--- config.mk ---
export PLATFORM = ihp-sg13g2
export DESIGN_NAME = ltc2333_conv_sequencer_flat
export DESIGN_NICKNAME = d
export VERILOG_FILES = /design/src/rtl/ltc2333_conv_sequencer_if.sv /design/src/rtl/ltc2333_conv_sequencer.sv /design/src/flat_wrapper.sv
export SDC_FILE = /design/constraint.sdc
export NUM_CORES = 1
export LEC_CHECK = 0
export ABC_AREA = 1
export ABC_CLOCK_PERIOD_IN_PS = 2350
export BUFFER_PORTS_ARGS = -buffer_cell sg13g2_buf_1
export CAP_MARGIN = 25
export CORE_ASPECT_RATIO = 1.25
export CORE_MARGIN = 17
export CORE_UTILIZATION = 40
export DETAILED_ROUTE_END_ITERATION = 8
export HOLD_SLACK_MARGIN = 0.05
export PLACE_DENSITY = 0.69
export REMOVE_ABC_BUFFERS = 1
export SYNTH_ARGS = -nofsm -noshare
export SYNTH_HDL_FRONTEND = slang
export SYNTH_SLANG_ARGS = --single-unit
--- constraint.sdc ---
create_clock -name clk -period 2.35 [get_ports clk]
set_clock_uncertainty 0.05 [all_clocks]
set_input_delay 0.47 -clock clk [delete_from_list [all_inputs] [get_ports clk]]
set_output_delay 0.47 -clock clk [all_outputs]
set_load 0.05 [all_outputs]
--- src/rtl/ltc2333_conv_sequencer_if.sv ---
// Control and ADC-side signal bundle for ltc2333_conv_sequencer.
// master = register block / ADC side, slave = the sequencer.
interface ltc2333_conv_sequencer_if #(
  parameter int unsigned MAX_CH   = 8,
  parameter int unsigned CFG_BITS = 8
);
  logic                        start;
  logic                        stop;
  logic                        continuous;
  logic [15:0]                 n_conv;
  logic [15:0]                 period;
  logic [3:0]                  n_cfg;
  logic [MAX_CH*CFG_BITS-1:0]  cfg_list;
  logic                        busy;
  logic                        cnv;
  logic                        scki;
  logic                        sdi;
  logic                        frame_start;
  logic                        frame_done;
  logic [3:0]                  cfg_idx;
  logic                        running;
  logic                        done;
  logic                        overrun;

  modport master (
    output start, stop, continuous, n_conv, period, n_cfg, cfg_list, busy,
    input  cnv, scki, sdi, frame_start, frame_done, cfg_idx, running, done, overrun
  );

  modport slave (
    input  start, stop, continuous, n_conv, period, n_cfg, cfg_list, busy,
    output cnv, scki, sdi, frame_start, frame_done, cfg_idx, running, done, overrun
  );
endinterface

--- src/rtl/ltc2333_conv_sequencer.sv ---
// LTC2333 bank sequencer: CNV pulse, conversion wait, SCKI/SDI readout frame carrying the next config word.
// Optional macro LTC2333_BUSY_WAIT_EN: conversion wait ends on BUSY low, TCONV becomes a timeout.
module ltc2333_conv_sequencer #(
  parameter int unsigned CNV_HIGH   = 4,
  parameter int unsigned TCONV      = 64,
  parameter int unsigned SCK_DIV    = 2,
  parameter int unsigned FRAME_BITS = 24,
  parameter int unsigned CFG_BITS   = 8,
  parameter int unsigned MAX_CH     = 8
) (
  input  logic                   clk,
  input  logic                   reset,
  ltc2333_conv_sequencer_if.slave bus
);
  localparam int unsigned CNT_W  = 16;
  localparam int unsigned IDX_W  = 4;
  localparam int unsigned BIT_W  = $clog2(FRAME_BITS + 1);
  localparam int unsigned DIV_W  = $clog2(2 * SCK_DIV);
  localparam int unsigned LIST_W = MAX_CH * CFG_BITS;

  typedef enum logic [2:0] {IDLE, CNV_HI, CONV_WAIT, SHIFT, GAP} state_t;

  state_t              r_state, w_state_nxt;
  logic [CNT_W-1:0]    r_pcnt, w_pcnt_nxt, w_pcnt_inc;
  logic [CNT_W-1:0]    r_count, w_count_nxt;
  logic [CNT_W-1:0]    r_n_conv, w_n_conv_nxt;
  logic [CNT_W-1:0]    r_period, w_period_nxt;
  logic [BIT_W-1:0]    r_bit, w_bit_nxt, w_nbit;
  logic [DIV_W-1:0]    r_div, w_div_nxt;
  logic [IDX_W-1:0]    r_next_idx, w_next_idx_nxt;
  logic [IDX_W-1:0]    r_cfg_idx, w_cfg_idx_nxt;
  logic [IDX_W-1:0]    r_ncfg_last, w_ncfg_last_nxt, w_ncfg_last_in;
  logic [LIST_W-1:0]   r_cfg_list, w_cfg_list_nxt;
  logic [CFG_BITS-1:0] w_cfg_word;
  logic                r_cont, w_cont_nxt;
  logic                r_stop_seen, w_stop_seen_nxt;
  logic                r_cnv, w_cnv_nxt;
  logic                r_scki, w_scki_nxt;
  logic                r_sdi, w_sdi_nxt, w_sdi_next;
  logic                r_frame_start, w_frame_start_nxt;
  logic                r_frame_done, w_frame_done_nxt;
  logic                r_running, w_running_nxt;
  logic                r_done, w_done_nxt;
  logic                r_overrun, w_overrun_nxt;

`ifndef LTC2333_BUSY_WAIT_EN
  logic w_unused_busy;
  assign w_unused_busy = bus.busy;
`endif

  assign w_pcnt_inc = (r_pcnt == {CNT_W{1'b1}}) ? r_pcnt : r_pcnt + CNT_W'(1);
  assign w_nbit     = r_bit + BIT_W'(1);

  // Config word for the next conversion and the SDI bit that follows the current one
  always_comb begin
    w_cfg_word = '0;
    for (int k = 0; k < int'(MAX_CH); k++)
      if (r_next_idx == IDX_W'(k)) w_cfg_word = r_cfg_list[k*CFG_BITS +: CFG_BITS];
    w_sdi_next = 1'b0;
    for (int k = 0; k < int'(CFG_BITS); k++)
      if (w_nbit == BIT_W'(k)) w_sdi_next = w_cfg_word[CFG_BITS-1-k];
  end

  // n_cfg of 0 behaves as 1; anything above MAX_CH is clamped
  always_comb begin
    if (bus.n_cfg == '0)                  w_ncfg_last_in = '0;
    else if (32'(bus.n_cfg) > MAX_CH)     w_ncfg_last_in = IDX_W'(MAX_CH - 1);
    else                                  w_ncfg_last_in = bus.n_cfg - IDX_W'(1);
  end

  always_ff @(posedge clk) begin
    if (reset) r_state <= IDLE;
    else       r_state <= w_state_nxt;
  end

  always_comb begin
    w_state_nxt       = r_state;
    w_pcnt_nxt        = r_pcnt;
    w_count_nxt       = r_count;
    w_n_conv_nxt      = r_n_conv;
    w_period_nxt      = r_period;
    w_bit_nxt         = r_bit;
    w_div_nxt         = r_div;
    w_next_idx_nxt    = r_next_idx;
    w_cfg_idx_nxt     = r_cfg_idx;
    w_ncfg_last_nxt   = r_ncfg_last;
    w_cfg_list_nxt    = r_cfg_list;
    w_cont_nxt        = r_cont;
    w_stop_seen_nxt   = r_stop_seen;
    w_cnv_nxt         = r_cnv;
    w_scki_nxt        = r_scki;
    w_sdi_nxt         = r_sdi;
    w_running_nxt     = r_running;
    w_overrun_nxt     = r_overrun;
    w_frame_start_nxt = 1'b0;
    w_frame_done_nxt  = 1'b0;
    w_done_nxt        = 1'b0;

    if (r_state != IDLE && bus.stop) w_stop_seen_nxt = 1'b1;

    case (r_state)
      IDLE: begin
        if (bus.start) begin
          w_overrun_nxt   = 1'b0;
          w_count_nxt     = '0;
          w_stop_seen_nxt = 1'b0;
          w_next_idx_nxt  = '0;
          w_cfg_idx_nxt   = '0;
          w_n_conv_nxt    = bus.n_conv;
          w_period_nxt    = bus.period;
          w_cont_nxt      = bus.continuous;
          w_cfg_list_nxt  = bus.cfg_list;
          w_ncfg_last_nxt = w_ncfg_last_in;
          if (bus.n_conv == '0 && !bus.continuous) begin
            w_done_nxt = 1'b1;
          end else begin
            w_running_nxt = 1'b1;
            w_cnv_nxt     = 1'b1;
            w_pcnt_nxt    = '0;
            w_state_nxt   = CNV_HI;
          end
        end
      end
      CNV_HI: begin
        w_pcnt_nxt = w_pcnt_inc;
        if (r_pcnt >= CNT_W'(CNV_HIGH - 1)) begin
          w_state_nxt = CONV_WAIT;
          w_cnv_nxt   = 1'b0;
          w_sdi_nxt   = w_cfg_word[CFG_BITS-1];
        end
      end
      CONV_WAIT: begin
        w_pcnt_nxt = w_pcnt_inc;
`ifdef LTC2333_BUSY_WAIT_EN
        if (!bus.busy) begin
          w_state_nxt = SHIFT;
        end else if (r_pcnt >= CNT_W'(TCONV - 1)) begin
          w_state_nxt   = SHIFT;
          w_overrun_nxt = 1'b1;
        end
`else
        if (r_pcnt >= CNT_W'(TCONV - 1)) w_state_nxt = SHIFT;
`endif
        if (w_state_nxt == SHIFT) begin
          w_scki_nxt        = 1'b1;
          w_frame_start_nxt = 1'b1;
          w_bit_nxt         = '0;
          w_div_nxt         = '0;
        end
      end
      SHIFT: begin
        w_pcnt_nxt = w_pcnt_inc;
        if (r_div == DIV_W'(2 * SCK_DIV - 1)) begin
          w_div_nxt = '0;
          if (r_bit == BIT_W'(FRAME_BITS - 1)) begin
            w_state_nxt      = GAP;
            w_frame_done_nxt = 1'b1;
            w_count_nxt      = r_count + CNT_W'(1);
            w_cfg_idx_nxt    = r_next_idx;
            w_next_idx_nxt   = (r_next_idx >= r_ncfg_last) ? '0 : r_next_idx + IDX_W'(1);
          end else begin
            w_bit_nxt  = w_nbit;
            w_scki_nxt = 1'b1;
          end
        end else begin
          w_div_nxt = r_div + DIV_W'(1);
          // SDI moves on the falling edge so it is stable around the next rise
          if (r_div == DIV_W'(SCK_DIV - 1)) begin
            w_scki_nxt = 1'b0;
            w_sdi_nxt  = w_sdi_next;
          end
        end
      end
      GAP: begin
        w_pcnt_nxt = w_pcnt_inc;
        if (r_stop_seen || bus.stop || (!r_cont && r_count == r_n_conv)) begin
          w_state_nxt   = IDLE;
          w_done_nxt    = 1'b1;
          w_running_nxt = 1'b0;
        end else if (({1'b0, r_pcnt} + 17'd1) >= {1'b0, r_period}) begin
          // Period already used up by the frame: stretch, never truncate
          if (r_pcnt >= r_period) w_overrun_nxt = 1'b1;
          w_state_nxt = CNV_HI;
          w_cnv_nxt   = 1'b1;
          w_pcnt_nxt  = '0;
        end
      end
      default: w_state_nxt = IDLE;
    endcase
  end

  always_ff @(posedge clk) begin
    if (reset) begin
      r_pcnt        <= '0;
      r_count       <= '0;
      r_n_conv      <= '0;
      r_period      <= '0;
      r_bit         <= '0;
      r_div         <= '0;
      r_next_idx    <= '0;
      r_cfg_idx     <= '0;
      r_ncfg_last   <= '0;
      r_cfg_list    <= '0;
      r_cont        <= 1'b0;
      r_stop_seen   <= 1'b0;
      r_cnv         <= 1'b0;
      r_scki        <= 1'b0;
      r_sdi         <= 1'b0;
      r_frame_start <= 1'b0;
      r_frame_done  <= 1'b0;
      r_running     <= 1'b0;
      r_done        <= 1'b0;
      r_overrun     <= 1'b0;
    end else begin
      r_pcnt        <= w_pcnt_nxt;
      r_count       <= w_count_nxt;
      r_n_conv      <= w_n_conv_nxt;
      r_period      <= w_period_nxt;
      r_bit         <= w_bit_nxt;
      r_div         <= w_div_nxt;
      r_next_idx    <= w_next_idx_nxt;
      r_cfg_idx     <= w_cfg_idx_nxt;
      r_ncfg_last   <= w_ncfg_last_nxt;
      r_cfg_list    <= w_cfg_list_nxt;
      r_cont        <= w_cont_nxt;
      r_stop_seen   <= w_stop_seen_nxt;
      r_cnv         <= w_cnv_nxt;
      r_scki        <= w_scki_nxt;
      r_sdi         <= w_sdi_nxt;
      r_frame_start <= w_frame_start_nxt;
      r_frame_done  <= w_frame_done_nxt;
      r_running     <= w_running_nxt;
      r_done        <= w_done_nxt;
      r_overrun     <= w_overrun_nxt;
    end
  end

  assign bus.cnv         = r_cnv;
  assign bus.scki        = r_scki;
  assign bus.sdi         = r_sdi;
  assign bus.frame_start = r_frame_start;
  assign bus.frame_done  = r_frame_done;
  assign bus.cfg_idx     = r_cfg_idx;
  assign bus.running     = r_running;
  assign bus.done        = r_done;
  assign bus.overrun     = r_overrun;
endmodule
--- src/flat_wrapper.sv ---
// flat-port wrapper written by rule: the top's interface ports become plain ports
module ltc2333_conv_sequencer_flat 
#(
  parameter int unsigned CNV_HIGH   = 4,
  parameter int unsigned TCONV      = 64,
  parameter int unsigned SCK_DIV    = 2,
  parameter int unsigned FRAME_BITS = 24,
  parameter int unsigned CFG_BITS   = 8,
  parameter int unsigned MAX_CH     = 8
)
  (clk, reset, bus_start, bus_stop, bus_continuous, bus_n_conv, bus_period, bus_n_cfg, bus_cfg_list, bus_busy, bus_cnv, bus_scki, bus_sdi, bus_frame_start, bus_frame_done, bus_cfg_idx, bus_running, bus_done, bus_overrun);
  ltc2333_conv_sequencer_if #(.MAX_CH(MAX_CH), .CFG_BITS(CFG_BITS)) bus_i ();
  input  logic clk;
  input  logic reset;
  input wire logic [$bits(bus_i.start)-1:0] bus_start;
  input wire logic [$bits(bus_i.stop)-1:0] bus_stop;
  input wire logic [$bits(bus_i.continuous)-1:0] bus_continuous;
  input wire logic [$bits(bus_i.n_conv)-1:0] bus_n_conv;
  input wire logic [$bits(bus_i.period)-1:0] bus_period;
  input wire logic [$bits(bus_i.n_cfg)-1:0] bus_n_cfg;
  input wire logic [$bits(bus_i.cfg_list)-1:0] bus_cfg_list;
  input wire logic [$bits(bus_i.busy)-1:0] bus_busy;
  output wire logic [$bits(bus_i.cnv)-1:0] bus_cnv;
  output wire logic [$bits(bus_i.scki)-1:0] bus_scki;
  output wire logic [$bits(bus_i.sdi)-1:0] bus_sdi;
  output wire logic [$bits(bus_i.frame_start)-1:0] bus_frame_start;
  output wire logic [$bits(bus_i.frame_done)-1:0] bus_frame_done;
  output wire logic [$bits(bus_i.cfg_idx)-1:0] bus_cfg_idx;
  output wire logic [$bits(bus_i.running)-1:0] bus_running;
  output wire logic [$bits(bus_i.done)-1:0] bus_done;
  output wire logic [$bits(bus_i.overrun)-1:0] bus_overrun;
  assign bus_i.start = bus_start;
  assign bus_i.stop = bus_stop;
  assign bus_i.continuous = bus_continuous;
  assign bus_i.n_conv = bus_n_conv;
  assign bus_i.period = bus_period;
  assign bus_i.n_cfg = bus_n_cfg;
  assign bus_i.cfg_list = bus_cfg_list;
  assign bus_i.busy = bus_busy;
  assign bus_cnv = bus_i.cnv;
  assign bus_scki = bus_i.scki;
  assign bus_sdi = bus_i.sdi;
  assign bus_frame_start = bus_i.frame_start;
  assign bus_frame_done = bus_i.frame_done;
  assign bus_cfg_idx = bus_i.cfg_idx;
  assign bus_running = bus_i.running;
  assign bus_done = bus_i.done;
  assign bus_overrun = bus_i.overrun;
  ltc2333_conv_sequencer #(.CNV_HIGH(CNV_HIGH), .TCONV(TCONV), .SCK_DIV(SCK_DIV), .FRAME_BITS(FRAME_BITS), .CFG_BITS(CFG_BITS), .MAX_CH(MAX_CH)) u_core (.clk(clk), .reset(reset), .bus(bus_i));
endmodule
# == After elaboration in Yosys (flattened, before gate mapping) ==
# Index checks and enable logic that the tools add are counted.
# totals
mem_bits_ro,0
mem_bits_rw,0
latch_bits,0
input_bits,106
elab_cells,194
n_memories,0
register_bits,160
# op_classes
div_mod_pow,0
shifts,0
n_mul,0
n_reduce_logical,33
eq_ne,40
addsub,7
bitwise_logic,3
mux,84
order_cmp,6
# op_table
cell,n
$mux W16,8
$mux W8,8
$pmux W16 S3,1
$mux W1,33
$add A16 B1 Y16 const B,2
$mux W4,8
$pmux W16 S2,1
$mux W3,9
$eq A5 B3 Y1 const B,4
$reduce_and A4 Y1,5
$add A16 B1 Y17 const B,1
$ge A17 B16 Y1,1
$eq A16 B16 Y1,1
$eq A16 B16 Y1 const B,1
$eq A4 B3 Y1 const B,4
$ge A16 B16 Y1,1
$ge A16 B2 Y1 const B,1
$ge A16 B6 Y1 const B,1
$logic_not A16 Y1,1
$ne A2 B1 Y1 const B,8
$pmux W4 S2,2
$mux W5,3
$pmux W3 S5,1
$reduce_and A6 Y1,2
38 further kinds,66

# == Depth between registers and ports, before layout ==
# Gate-level depths: netlist (run 1).
# depth
word_depth,20
ltp_mapped,23
mapped_depth_nobuf,21

# == Least setup slack after synthesis (run 1) ==
# No wires, ideal clock.
# synth_path
path_type,register to register
startpoint,reg u_core.r_pcnt[0]
endpoint,reg u_core.r_pcnt[15]
arrival_time_ns,1.833
path_buffers,3
t_required_ns,2.181
path_slack_ns,0.349
stages_incl_launch_ff,21
synth_period_minus_slack_ns,2.001
path_cell_list,dfrbpq_1 > buf_8 > nand3_1 > nor3_2 > nand4_1 > nor3_2 > nand4_1 > buf_4 > xnor2_1 > nand2_1 > nand2_1 > nor2_1 > nand2_1 > nand2_1 > nand2_1 > nand2_2 > nand2_2 > nand3_1 > nand2_2 > buf_8 > nor2_2
# synth_between
elab_chain_cells,5
# synth_rtl
element,line_no,rtl
start: declaration,ltc2333_conv_sequencer.sv:24,"logic [CNT_W-1:0] r_pcnt, w_pcnt_nxt, w_pcnt_inc;"
start signal: assignment,ltc2333_conv_sequencer.sv:215,r_pcnt <= w_pcnt_nxt;
"$add A16 B1 Y17, or another cell as far along",ltc2333_conv_sequencer.sv:180,"end else if (({1'b0, r_pcnt} + 17'd1) >= {1'b0, r_period}) begin"
$ge A17 B16 Y1 / $mux W16 (equally long branches),"ltc2333_conv_sequencer.sv:180, ltc2333_conv_sequencer.sv:51",
$mux W16,ltc2333_conv_sequencer.sv:180,
$mux W16,ltc2333_conv_sequencer.sv:176,if (r_stop_seen || bus.stop || (!r_cont && r_count == r_n_conv)) begin
$pmux W16 S3 *,ltc2333_conv_sequencer.sv:101,case (r_state)
# Mark *: on every way between the ends. The rest lies on a longest branch, timed or not.
# A chain may end at the register's enable or synchronous reset.

# == Worst setup path in the final report (run 1) ==
# layout_path
startpoint,reg u_core.r_pcnt[1]
endpoint,reg u_core.r_pcnt[14]
# Same word-level chain as after synthesis.

==> flow_metrics.py, run 1 <==
metrics = {
    "run_status": {
        "status": "finished, violations left",
        "violations": "max-fanout violations",
    },
    "place": {
        "io_buffers": 116,
        "dpl_worst_slack_ns": 0.119,
        "post-dp-hpwl_um": 24300,
        "placed_area_mm2": 0.0174,
        "gp_congestion": 0.521,
    },
    "clock_network": {
        "cts_tree": "built",
        "cts.htree.levels": 5,
        "cts_made_buffers": 49,
        "clk_path_buf_depth": 3,
        "cts_root_buf": "buf_8",
        "clkSinkCount": 159,
        "cts.reportedPaths.clkPinSlew_ns": 0.03,
        "clock_latency_ns": 0.37,
    },
    "route": {
        "drc": 0,
        "vias": 7642,
        "drtAntennaViolNets": 0,
        "first_iter_violations": 361,
        "routed_wl_um": 30800,
        "wire_per_inst_um": 21.7,
        "vias_per_cell": 5.39,
        "drtPass1Iterations": 4,
    },
    "power": {
        "leakage_nw": 1230,
        "clock_power_share_pct": 28.0,
        "power.internal_w": 0.00769,
        "swShare_pct": 26.5,
        "comb_power_share_pct": 24.4,
        "seqPwrFrac_pct": 47.6,
        "power_switching_w": 0.00278,
        "worst_ir_drop_vdd_mv": 12.3,
        "p_per_area_mw_per_mm2": 550,
    },
    "synth": {
        "synth_largest_area_cell": "dfrbpq_1",
        "synth_common_cells": "181 x inv_1, 159 x dfrbpq_1, 140 x a21oi_1, 122 x o21ai_1, 102 x nor2_1",
        "yosysMostFrequentCell": "inv_1",
        "synth_area_mm2": 0.0152,
        "synth_top_area_share_pct": 51.2,
        "synth.avg_cell_area_um2": 14.4,
        "ys.flop_type": "dfrbpq_1",
        "syn_inst": 1057,
        "ys_seq_area_share_pct": 51.2,
        "synth_area_leaders": "dfrbpq_1 51%, a21oi_1 8.3%, o21ai_1 7.3%, inv_1 6.5%, nor2_1 4.9%",
        "synth-seq-cells": 159,
        "ys_types": 29,
        "ys_warn_count": 1,
    },
    "flow_run": {
        "maxCapViolations": 0,
    },
    "global_route": {
        "grt_remaining_overflow": 0,
        "grt_use_total_pct": 7.78,
        "grt_start_max_net_pins": 17,
        "grt_pass1_wl_um": 48100,
        "antenna_found_initial": 0,
        "grt_pass1_vias": 7829,
    },
    "final_layout": {
        "layout-drive-gt1-share_pct": 6.91,
        "syn_to_final_growth_pct": 25.0,
        "num-nets-final": 1526,
        "utilization_pct": 50.9,
        "antenna_cells": 0,
        "fin_area_mm2": 0.0190,
        "n_fill_cell": 2235,
    },
    "sta": {
        "fmax_mhz": 446,
        "fanout_violations": 1,
        "setup_tns_ns": 0,
        "setup_violations": 0,
        "rsz0062_at_grt": "yes",
        "period_share_pct": 95.4,
        "period_needed_ns": 2.24,
        "hold_violations": 0,
        "relSlewSlack_pct": 89.0,
        "worst_pin_slew_ns": 0.275,
        "timing.final.ws_setup_ns": 0.108,
        "drv_slew": 0,
    },
    "setup_path": {
        "timing.critical_path.from_type": "register",
        "worst-endpoint-arrival_ns": 2.44,
        "crit_top_cell": "nor3_2",
        "required_ns": 2.55,
        "cp_slowest_cell": "dfrbpq_2",
        "max_stage_delay_ns": 0.20,
        "critPathCaptureType": "register",
        "worstSetupPathType": "register to register",
        "cp_cell_sequence": "nand3_1 > nor3_2 > nand4_1 > nor3_2 > nand4_1 > buf_2 > nor3_2 > buf_1 > nand2_2 > buf_1 > buf_2 > inv_1 > nor2_1 > a22oi_1 > nor2b_2",
        "path_max_fanout": 8,
    },
    "die": {
        "ios": 118,
        "die-height_um": 252,
        "die_w_um": 209,
        "core_area_mm2": 0.0374,
        "nWellTaps": 0,
        "die-area_mm2": 0.0526,
        "num_rows": 57,
        "initial_core_util_pct": 40.7,
    },
    "min_path": {
        "min_path_type": "primary input to register",
    },
}
==> power by group through the flow <==
stage | Clock, W | Sequential (W) | Combinational [W]
after global placement | 0 | 0.00499 | 0.00244
after detailed placement | 0 | 0.00501 | 0.00249
after global routing | 0.00310 | 0.00504 | 0.00287
final | 0.00293 | 0.00498 | 0.00255
after CTS | 0.00296 | 0.00498 | 0.00251
after floorplan | 0 | 0.00499 | 0.00172
==> logic make-up (layout without fill, tap and decap cells) <==
kind of cell | count (synthesis) | in the layout | synth area share [%]
compound gates | 304 | 304 | 18.7
buf+inv | 233 | 437 | 9.32
xor+xnor | 18 | 18 | 1.72
flops | 159 | 159 | 51.2
other cells | 1 | 159 | 0.0477
simple gates | 342 | 342 | 19.0
==> stage by stage <==
stage	power [W]	cells	hold WS (ns)
after global placement	0.00743	1355	0.229
after global routing	0.0110	1419	0.178
after floorplan	0.00671	1164	0.218
after detailed placement	0.00750	1355	0.233
after CTS	0.0105	1405	0.186
final	0.0105	1419	0.211
==> final cells by class <==
| cell class | count | area, um2 | area share, % |
|---|---|---|---|
| Tie cell | 159 | 1150 | 6.06 |
| Clock inverter | 1 | 5.44 | 0.0286 |
| Inverter | 182 | 994 | 5.22 |
| Multi-Input combinational cell | 664 | 6040 | 31.7 |
| Clock buffer | 49 | 1500 | 7.90 |
| Timing Repair Buffer | 205 | 1540 | 8.10 |
| Sequential cell | 159 | 7790 | 40.9 |
==> worst max-delay path: cells and delay by family (launching register included) <==
family	cells	cell delay, ns
AND/OR/NAND/NOR	9	1.17
AO/OA/AOI/OAI	1	0.08
buffers and inverters	5	0.64
flip-flops	1	0.20
==> state kept, by name, summed over array words and instances, names as in the netlist <==
register / flops
u_core.r_cfg_list: 64
u_core.r_count: 16
u_core.r_n_conv: 16
u_core.r_pcnt: 16
u_core.r_period: 16
u_core.r_bit: 5
u_core.bus.cfg_idx: 4
u_core.r_next_idx: 4
u_core.r_ncfg_last: 3
u_core.r_state: 3
u_core.r_div: 2
u_core.bus.cnv: 1
u_core.bus.done: 1
u_core.bus.frame_done: 1
u_core.bus.frame_start: 1
u_core.bus.overrun: 1
u_core.bus.running: 1
u_core.bus.scki: 1
u_core.bus.sdi: 1
u_core.r_cont: 1
u_core.r_stop_seen: 1
==> per-layer routing <==
| layer | vias to the layer above | track usage, % | wire (um) | part of all wire (%) |
|---|---|---|---|---|
| Metal4 | 0 | 0 | 717 | 2.3 |
| Metal3 | 116 | 12.6 | 13500 | 44 |
| Metal5 | - | 0 | 0 | 0 |
| Metal1 | 4179 | - | - | - |
| Metal2 | 3347 | 19.0 | 16600 | 54 |
==> worst paths after layout <==
path	startpoint	to	slack, ns	cells after the start
worst min-delay path	bus_period[15]	u_core.r_period[15]	0.21	3
worst max-delay path	u_core.r_pcnt[1]	u_core.r_pcnt[14]	0.11	15
worst min register to register	u_core.r_cfg_list[30]	u_core.r_cfg_list[30]	0.24	2
worst max register to register	u_core.r_pcnt[1]	u_core.r_pcnt[14]	0.11	15
==> timing repair <==
item | in CTS | in global routing
setup buffers | 0 | 14
hold buffers | 0 | 0
endpoints found under the setup margin | 0 | 24
resized for setup | 0 | 15
==> placed cells by master, fill, tap and decap left out, types with 4 or more instances in the layout <==
cell type and n:
xor2_1 8, nand3_1 27, buf_8 36, nand2b_1 7, nand2_1 92, nor2_1 100, nor3_2 4, nand2_2 14
buf_16 16, nor2b_1 11, nor2_2 12, nor3_1 29, buf_1 199, nand4_1 14, a22oi_1 35, inv_1 181
nor4_1 15, and2_1 5, nor2b_2 8, dfrbpq_1 156, a221oi_1 5, xnor2_1 10, a21oi_1 140, tiehi 159
o21ai_1 122
No activity file was read; power rests on OpenSTA's default activity.
==> inputs of run 2 (changes only) <==
--- a/config.mk
+++ b/config.mk
@@ -7,14 +7,14 @@
 export LEC_CHECK = 0
 export ABC_AREA = 1
 export ABC_CLOCK_PERIOD_IN_PS = 2350
-export BUFFER_PORTS_ARGS = -buffer_cell sg13g2_buf_1
 export CAP_MARGIN = 25
 export CORE_ASPECT_RATIO = 1.25
 export CORE_MARGIN = 17
 export CORE_UTILIZATION = 40
 export DETAILED_ROUTE_END_ITERATION = 8
+export DONT_BUFFER_PORTS = 1
 export HOLD_SLACK_MARGIN = 0.05
-export PLACE_DENSITY = 0.69
+export PLACE_DENSITY = 0.65
 export REMOVE_ABC_BUFFERS = 1
 export SYNTH_ARGS = -nofsm -noshare
 export SYNTH_HDL_FRONTEND = slang
==> run 2 against run 1 <==
The run still ends with max-fanout violations unresolved. Count of clock-buffer cells in the layout stayed put. Non-clock buffer count down 119. Critical path depth grew 6. Register-to-register slack better by 0.02 ns. Fmax up 1.0%. Hold slack lost 0.10 ns. Global-route usage decreased by 0.13 points. Critical path type unchanged. Critical endpoint is now u_core.r_pcnt[4]. Highest routed layer unchanged.
==> flow_metrics.py, run 2 (synthesis gave the netlist of run 1 again) <==
metrics = {
    "run_status": {
        "status": "finished, violations left",
        "violations": "max-fanout violations",
    },
    "route": {
        "drtAntennaViolNets": 0,
        "vias": 7246,
        "drc": 0,
        "wire_per_inst_um": 23.2,
        "routed_wl_um": 30200,
        "vias_per_cell": 5.57,
        "drtPass1Iterations": 5,
        "first_iter_violations": 353,
    },
    "die": {
        "nWellTaps": 0,
        "initial_core_util_pct": 40.7,
        "die-area_mm2": 0.0526,
        "core_area_mm2": 0.0374,
        "num_rows": 57,
        "die-height_um": 252,
        "die_w_um": 209,
        "ios": 118,
    },
    "sta": {
        "setup_tns_ns": 0,
        "drv_slew": 0,
        "relSlewSlack_pct": 88.8,
        "period_share_pct": 94.4,
        "fmax_mhz": 451,
        "setup_violations": 0,
        "fanout_violations": 1,
        "timing.final.ws_setup_ns": 0.131,
        "worst_pin_slew_ns": 0.282,
        "rsz0062_at_grt": "yes",
        "hold_violations": 0,
        "period_needed_ns": 2.22,
    },
    "setup_path": {
        "rr_endpoint": "u_core.r_pcnt[4]",
        "critPathCaptureType": "register",
        "timing.critical_path.from_type": "register",
        "rrSetupSlack_ns": 0.13,
        "required_ns": 2.55,
        "rr_startpoint": "u_core.r_pcnt[2]",
        "path_max_fanout": 6,
        "critical_path.startpoint": "u_core.r_pcnt[2]",
        "worst-endpoint-arrival_ns": 2.42,
        "reg2reg_depth": 21,
        "worstSetupPathType": "register to register",
    },
    "clock_network": {
        "cts.htree.levels": 5,
        "clk_path_buf_depth": 3,
        "cts.reportedPaths.clkPinSlew_ns": 0.03,
        "clkSinkCount": 159,
        "cts_made_buffers": 49,
        "clock_latency_ns": 0.37,
        "cts_tree": "built",
        "holdBufCountCts": 0,
        "cts_root_buf": "buf_8",
    },
    "global_route": {
        "antenna_found_initial": 0,
        "grt_pass1_wl_um": 46600,
        "grt_start_max_net_pins": 22,
        "grt_pass1_vias": 7245,
        "grt_use_total_pct": 7.64,
        "grt_remaining_overflow": 0,
    },
    "final_layout": {
        "largest-register": "u_core.r_cfg_list",
        "antenna_cells": 0,
        "num-nets-final": 1407,
        "syn_to_final_growth_pct": 19.6,
        "layout-drive-gt1-share_pct": 8.23,
        "fin_area_mm2": 0.0182,
        "final_common_cell": "inv_1",
        "n_fill_cell": 2285,
        "largest_reg_flops": 64,
        "final_cell_mix": "182 x inv_1, 159 x tiehi, 156 x dfrbpq_1",
    },
    "power": {
        "leakage_nw": 1270,
        "power_w": 0.0104,
        "p_per_area_mw_per_mm2": 573,
        "worst_ir_drop_vdd_mv": 9.70,
    },
    "min_path": {
        "hold_start": "reset",
        "hold_end": "u_core.bus.running",
        "min_path_cells": 1,
        "min_path_type": "primary input to register",
    },
    "place": {
        "io_buffers": 0,
        "dpl_worst_slack_ns": 0.111,
        "gp_congestion": 0.515,
        "placed_area_mm2": 0.0165,
        "post-dp-hpwl_um": 23900,
    },
    "flow_run": {
        "maxCapViolations": 0,
    },
}
run 2: cell types whose count changed in the layout (fill, tap and decap cells not counted), sizes merged:
| cell | change |
|---|---|
| buf | -119 |
run 2: critical path, stage by stage, from the launching register on:
cell and delay [ns]:
dfrbpq_2 0.18, nand3_1 0.12, nor3_2 0.16, nand4_1 0.20, nor3_2 0.14, buf_2 0.11, nand2_2 0.06, xnor2_1 0.14
nand2_1 0.07, nand2_2 0.09, nand2_2 0.05, nand2_2 0.05, nor2_2 0.06, nand2_2 0.05, nand2_2 0.03, nand2_2 0.06
nand2_2 0.04, nand2_2 0.06, nand3_1 0.06, nand2_2 0.12, buf_8 0.12, nor2b_1 0.05
run 2: routing by layer:
metal	part of all wire [%]	vias to the layer above	global-route usage, %	wire, um
Metal5	0	-	0	0
Metal3	45	114	12.4	13500
Metal1	-	3931	-	-
Metal2	53	3201	18.5	16100
Metal4	2.1	0	0.0974	633
run 2: area by class of cell:
type / instances / area [um2] / area share (%)
multi-input cells: 664 / 6080 / 33.4
repair buffers: 86 / 682 / 3.75
tie cells: 159 / 1150 / 6.34
inverters: 182 / 992 / 5.45
clock inverters: 1 / 5.44 / 0.0299
flip-flops and latches: 159 / 7790 / 42.8
clock buffers: 49 / 1500 / 8.26
run 2: how the worst max path moves through the flow:
stage | cells past startpoint | end | slack, ns
after global placement | 21 | u_core.r_count[13] | 0.18
after floorplan | 5 | u_core.r_cfg_list[0] | -1.19
after CTS | 21 | u_core.r_count[13] | 0.1
final | 21 | u_core.r_pcnt[4] | 0.13
after detailed placement | 21 | u_core.r_count[13] | 0.11
after global routing | 21 | u_core.r_pcnt[4] | -0.04
run 2: repair_timing:
item / in CTS / in global routing
setup buffers: 0 / 10
gates resized for setup: 0 / 22
endpoints found under the setup margin: 0 / 20
run 2: power breakdown:
| group | total (W) | internal [W] | switching (W) |
|---|---|---|---|
| sequential | 0.00506 | 0.00471 | 0.000348 |
| clock | 0.00292 | 0.00202 | 0.000902 |
| combinational | 0.00246 | 0.000962 | 0.00150 |
run 2: per-stage QoR:
step	utilization, %	hold slack (ns)	cells
after floorplan	-	0.218	1164
after global placement	44.2	0.225	1240
after detailed placement	44.2	0.232	1240
after CTS	48.2	0.103	1290
after global routing	48.6	0.0972	1300
final	48.6	0.110	1300
==> inputs of run 3 (changes only) <==
--- a/config.mk
+++ b/config.mk
@@ -11,6 +11,7 @@
 export CORE_ASPECT_RATIO = 1.25
 export CORE_MARGIN = 17
 export CORE_UTILIZATION = 40
+export CTS_BUF_LIST = sg13g2_buf_8
 export DETAILED_ROUTE_END_ITERATION = 8
 export DONT_BUFFER_PORTS = 1
 export HOLD_SLACK_MARGIN = 0.05
==> run 3 against run 2 <==
The run still ends with max-fanout violations unresolved. Register-to-register slack is essentially flat. Die area is the same. Clock power shrank 20%. Count of clock-buffer cells in the layout is the same. Hold slack gained 0.066 ns. Sequential power is essentially flat.
==> flow_metrics.py, run 3 (synthesis gave the netlist of run 1 again) <==
metrics = {
    "run_status": {
        "status": "finished, violations left",
        "violations": "max-fanout violations",
    },
    "setup_path": {
        "critPathCaptureType": "register",
        "critical_path.startpoint": "u_core.r_pcnt[2]",
        "critPathCapture": "u_core.r_pcnt[4]",
        "path_max_fanout": 6,
        "timing.critical_path.from_type": "register",
        "rr_endpoint": "u_core.r_pcnt[4]",
        "rr_startpoint": "u_core.r_pcnt[2]",
        "worstSetupPathType": "register to register",
        "required_ns": 2.48,
        "worst-endpoint-arrival_ns": 2.35,
        "reg2reg_depth": 21,
        "rrSetupSlack_ns": 0.13,
    },
    "place": {
        "io_buffers": 0,
        "placed_area_mm2": 0.0165,
        "gp_congestion": 0.515,
        "post-dp-hpwl_um": 23900,
    },
    "die": {
        "num_rows": 57,
        "initial_core_util_pct": 40.7,
        "ios": 118,
        "die-area_mm2": 0.0526,
        "die-height_um": 252,
        "core_area_mm2": 0.0374,
        "nWellTaps": 0,
        "die_w_um": 209,
    },
    "clock_network": {
        "cts.htree.levels": 5,
        "holdBufCountCts": 0,
        "cts.reportedPaths.clkPinSlew_ns": 0.03,
        "clock_latency_ns": 0.30,
        "clkSinkCount": 159,
        "cts_tree": "built",
        "clk_path_buf_depth": 3,
        "cts_root_buf": "buf_8",
        "cts_made_buffers": 49,
    },
    "power": {
        "leakage_nw": 1280,
        "seqPwrFrac_pct": 51.4,
        "comb_power_share_pct": 24.8,
        "swShare_pct": 26.9,
        "clock_power_share_pct": 23.8,
        "worst_ir_drop_vdd_mv": 6.45,
        "power.internal_w": 0.00718,
        "p_per_area_mw_per_mm2": 551,
        "power_switching_w": 0.00265,
    },
    "final_layout": {
        "layout-drive-gt1-share_pct": 8.02,
        "seq_area_mm2": 0.00779,
        "largest_reg_flops": 64,
        "num-nets-final": 1404,
        "multiInputGateArea_mm2": 0.00607,
        "antenna_cells": 0,
        "n_fill_cell": 2322,
        "fin_area_mm2": 0.0178,
        "largest-register": "u_core.r_cfg_list",
        "final_common_cell": "inv_1",
        "final_cell_mix": "182 x inv_1, 159 x tiehi, 157 x dfrbpq_1",
        "syn_to_final_growth_pct": 17.1,
    },
    "route": {
        "wl_metal2_um": 15900,
        "first_iter_violations": 344,
        "routed_wl_um": 30000,
        "wl_metal4_um": 583,
        "vias": 7216,
        "wl_metal3_um": 13500,
        "dr.max_layer_used": "Metal4",
        "vias_per_cell": 5.56,
        "drtPass1Iterations": 4,
        "wire_per_inst_um": 23.1,
        "drc": 0,
        "drtAntennaViolNets": 0,
    },
    "global_route": {
        "grt_pass1_vias": 7259,
        "grt_use_total_pct": 7.59,
        "antenna_found_initial": 0,
        "grt_remaining_overflow": 0,
        "grt_start_max_net_pins": 22,
        "grt_pass1_wl_um": 46400,
    },
    "sta": {
        "fanout_violations": 1,
        "worst_pin_slew_ns": 0.281,
        "rsz0062_at_grt": "yes",
        "drv_slew": 0,
        "setup_violations": 0,
        "period_needed_ns": 2.22,
        "period_share_pct": 94.4,
        "hold_violations": 0,
        "setup_tns_ns": 0,
        "fmax_mhz": 451,
        "relSlewSlack_pct": 88.8,
    },
    "min_path": {
        "min_path_type": "primary input to register",
    },
    "flow_run": {
        "maxCapViolations": 0,
    },
}
## run 3: through the flow
stage | hold slack, ns | cells | setup WS [ns] | util [%] | power (W)
2_1_floorplan | 0.218 | 1164 | -1.19 | - | 0.00671
3_3_place_gp | 0.225 | 1240 | 0.176 | 44.2 | 0.00737
3_5_place_dp | 0.232 | 1240 | 0.111 | 44.2 | 0.00743
4_1_cts | 0.173 | 1290 | 0.0914 | 47.3 | 0.00979
5_1_grt | 0.166 | 1297 | -0.0446 | 47.6 | 0.0104
6_report | 0.176 | 1297 | 0.133 | 47.6 | 0.00983
## run 3: cell type report
type	count	share of cell area, %
Clock buffer	49	6.48
Clock inverter	1	0.0305
Inverter	182	5.57
Multi-Input combinational cell	664	34.0
Sequential cell	159	43.7
Tie cell	159	6.47
Timing Repair Buffer	83	3.70
## run 3: power by group through the flow
stage / Combinational [W] / Sequential, W / Clock (W)
2_1_floorplan: 0.00172 / 0.00499 / 0
3_3_place_gp: 0.00229 / 0.00508 / 0
3_5_place_dp: 0.00233 / 0.00509 / 0
4_1_cts: 0.00235 / 0.00506 / 0.00238
5_1_grt: 0.00275 / 0.00512 / 0.00250
6_report: 0.00243 / 0.00506 / 0.00234
## run 3: worst min path at each step
stage / startpoint / endpoint / slack (ns) / depth (start not counted)
2_1_floorplan: u_core.r_cfg_list[10] / u_core.r_cfg_list[10] / 0.22 / 2
3_3_place_gp: u_core.r_cfg_list[33] / u_core.r_cfg_list[33] / 0.23 / 2
3_5_place_dp: u_core.r_cfg_list[10] / u_core.r_cfg_list[10] / 0.23 / 2
4_1_cts: reset / u_core.bus.frame_start / 0.17 / 1
5_1_grt: reset / u_core.bus.cnv / 0.17 / 1
6_report: reset / u_core.bus.running / 0.18 / 1
## run 3: repair_timing
| item | 4_1_cts | 5_1_grt |
|---|---|---|
| resized for setup | 0 | 19 |
| setup buffers | 0 | 7 |
| endpoints found under the setup margin | 0 | 20 |
## run 3: per-layer routing
| layer | track usage [%] | vias to the layer above |
|---|---|---|
| Metal1 | - | 3929 |
| Metal2 | 18.1 | 3183 |
| Metal3 | 12.6 | 104 |
| Metal4 | 0.138 | 0 |
| Metal5 | 0 | - |
## run 3: critical path, cell delays in order (launching register included)
cell      delay, ns
dfrbpq_2       0.18
nand3_1        0.12
nor3_2         0.16
nand4_1        0.20
nor3_2         0.13
buf_2          0.11
nand2_2        0.06
xnor2_1        0.14
nand2_1        0.07
nand2_2        0.08
nand2_2        0.05
nand2_2        0.05
nor2_2         0.06
nand2_1        0.07
nand2_2        0.04
nand2_2        0.06
nand2_2        0.04
nand2_2        0.06
nand3_1        0.06
nand2_2        0.13
buf_8          0.12
nor2b_1        0.05
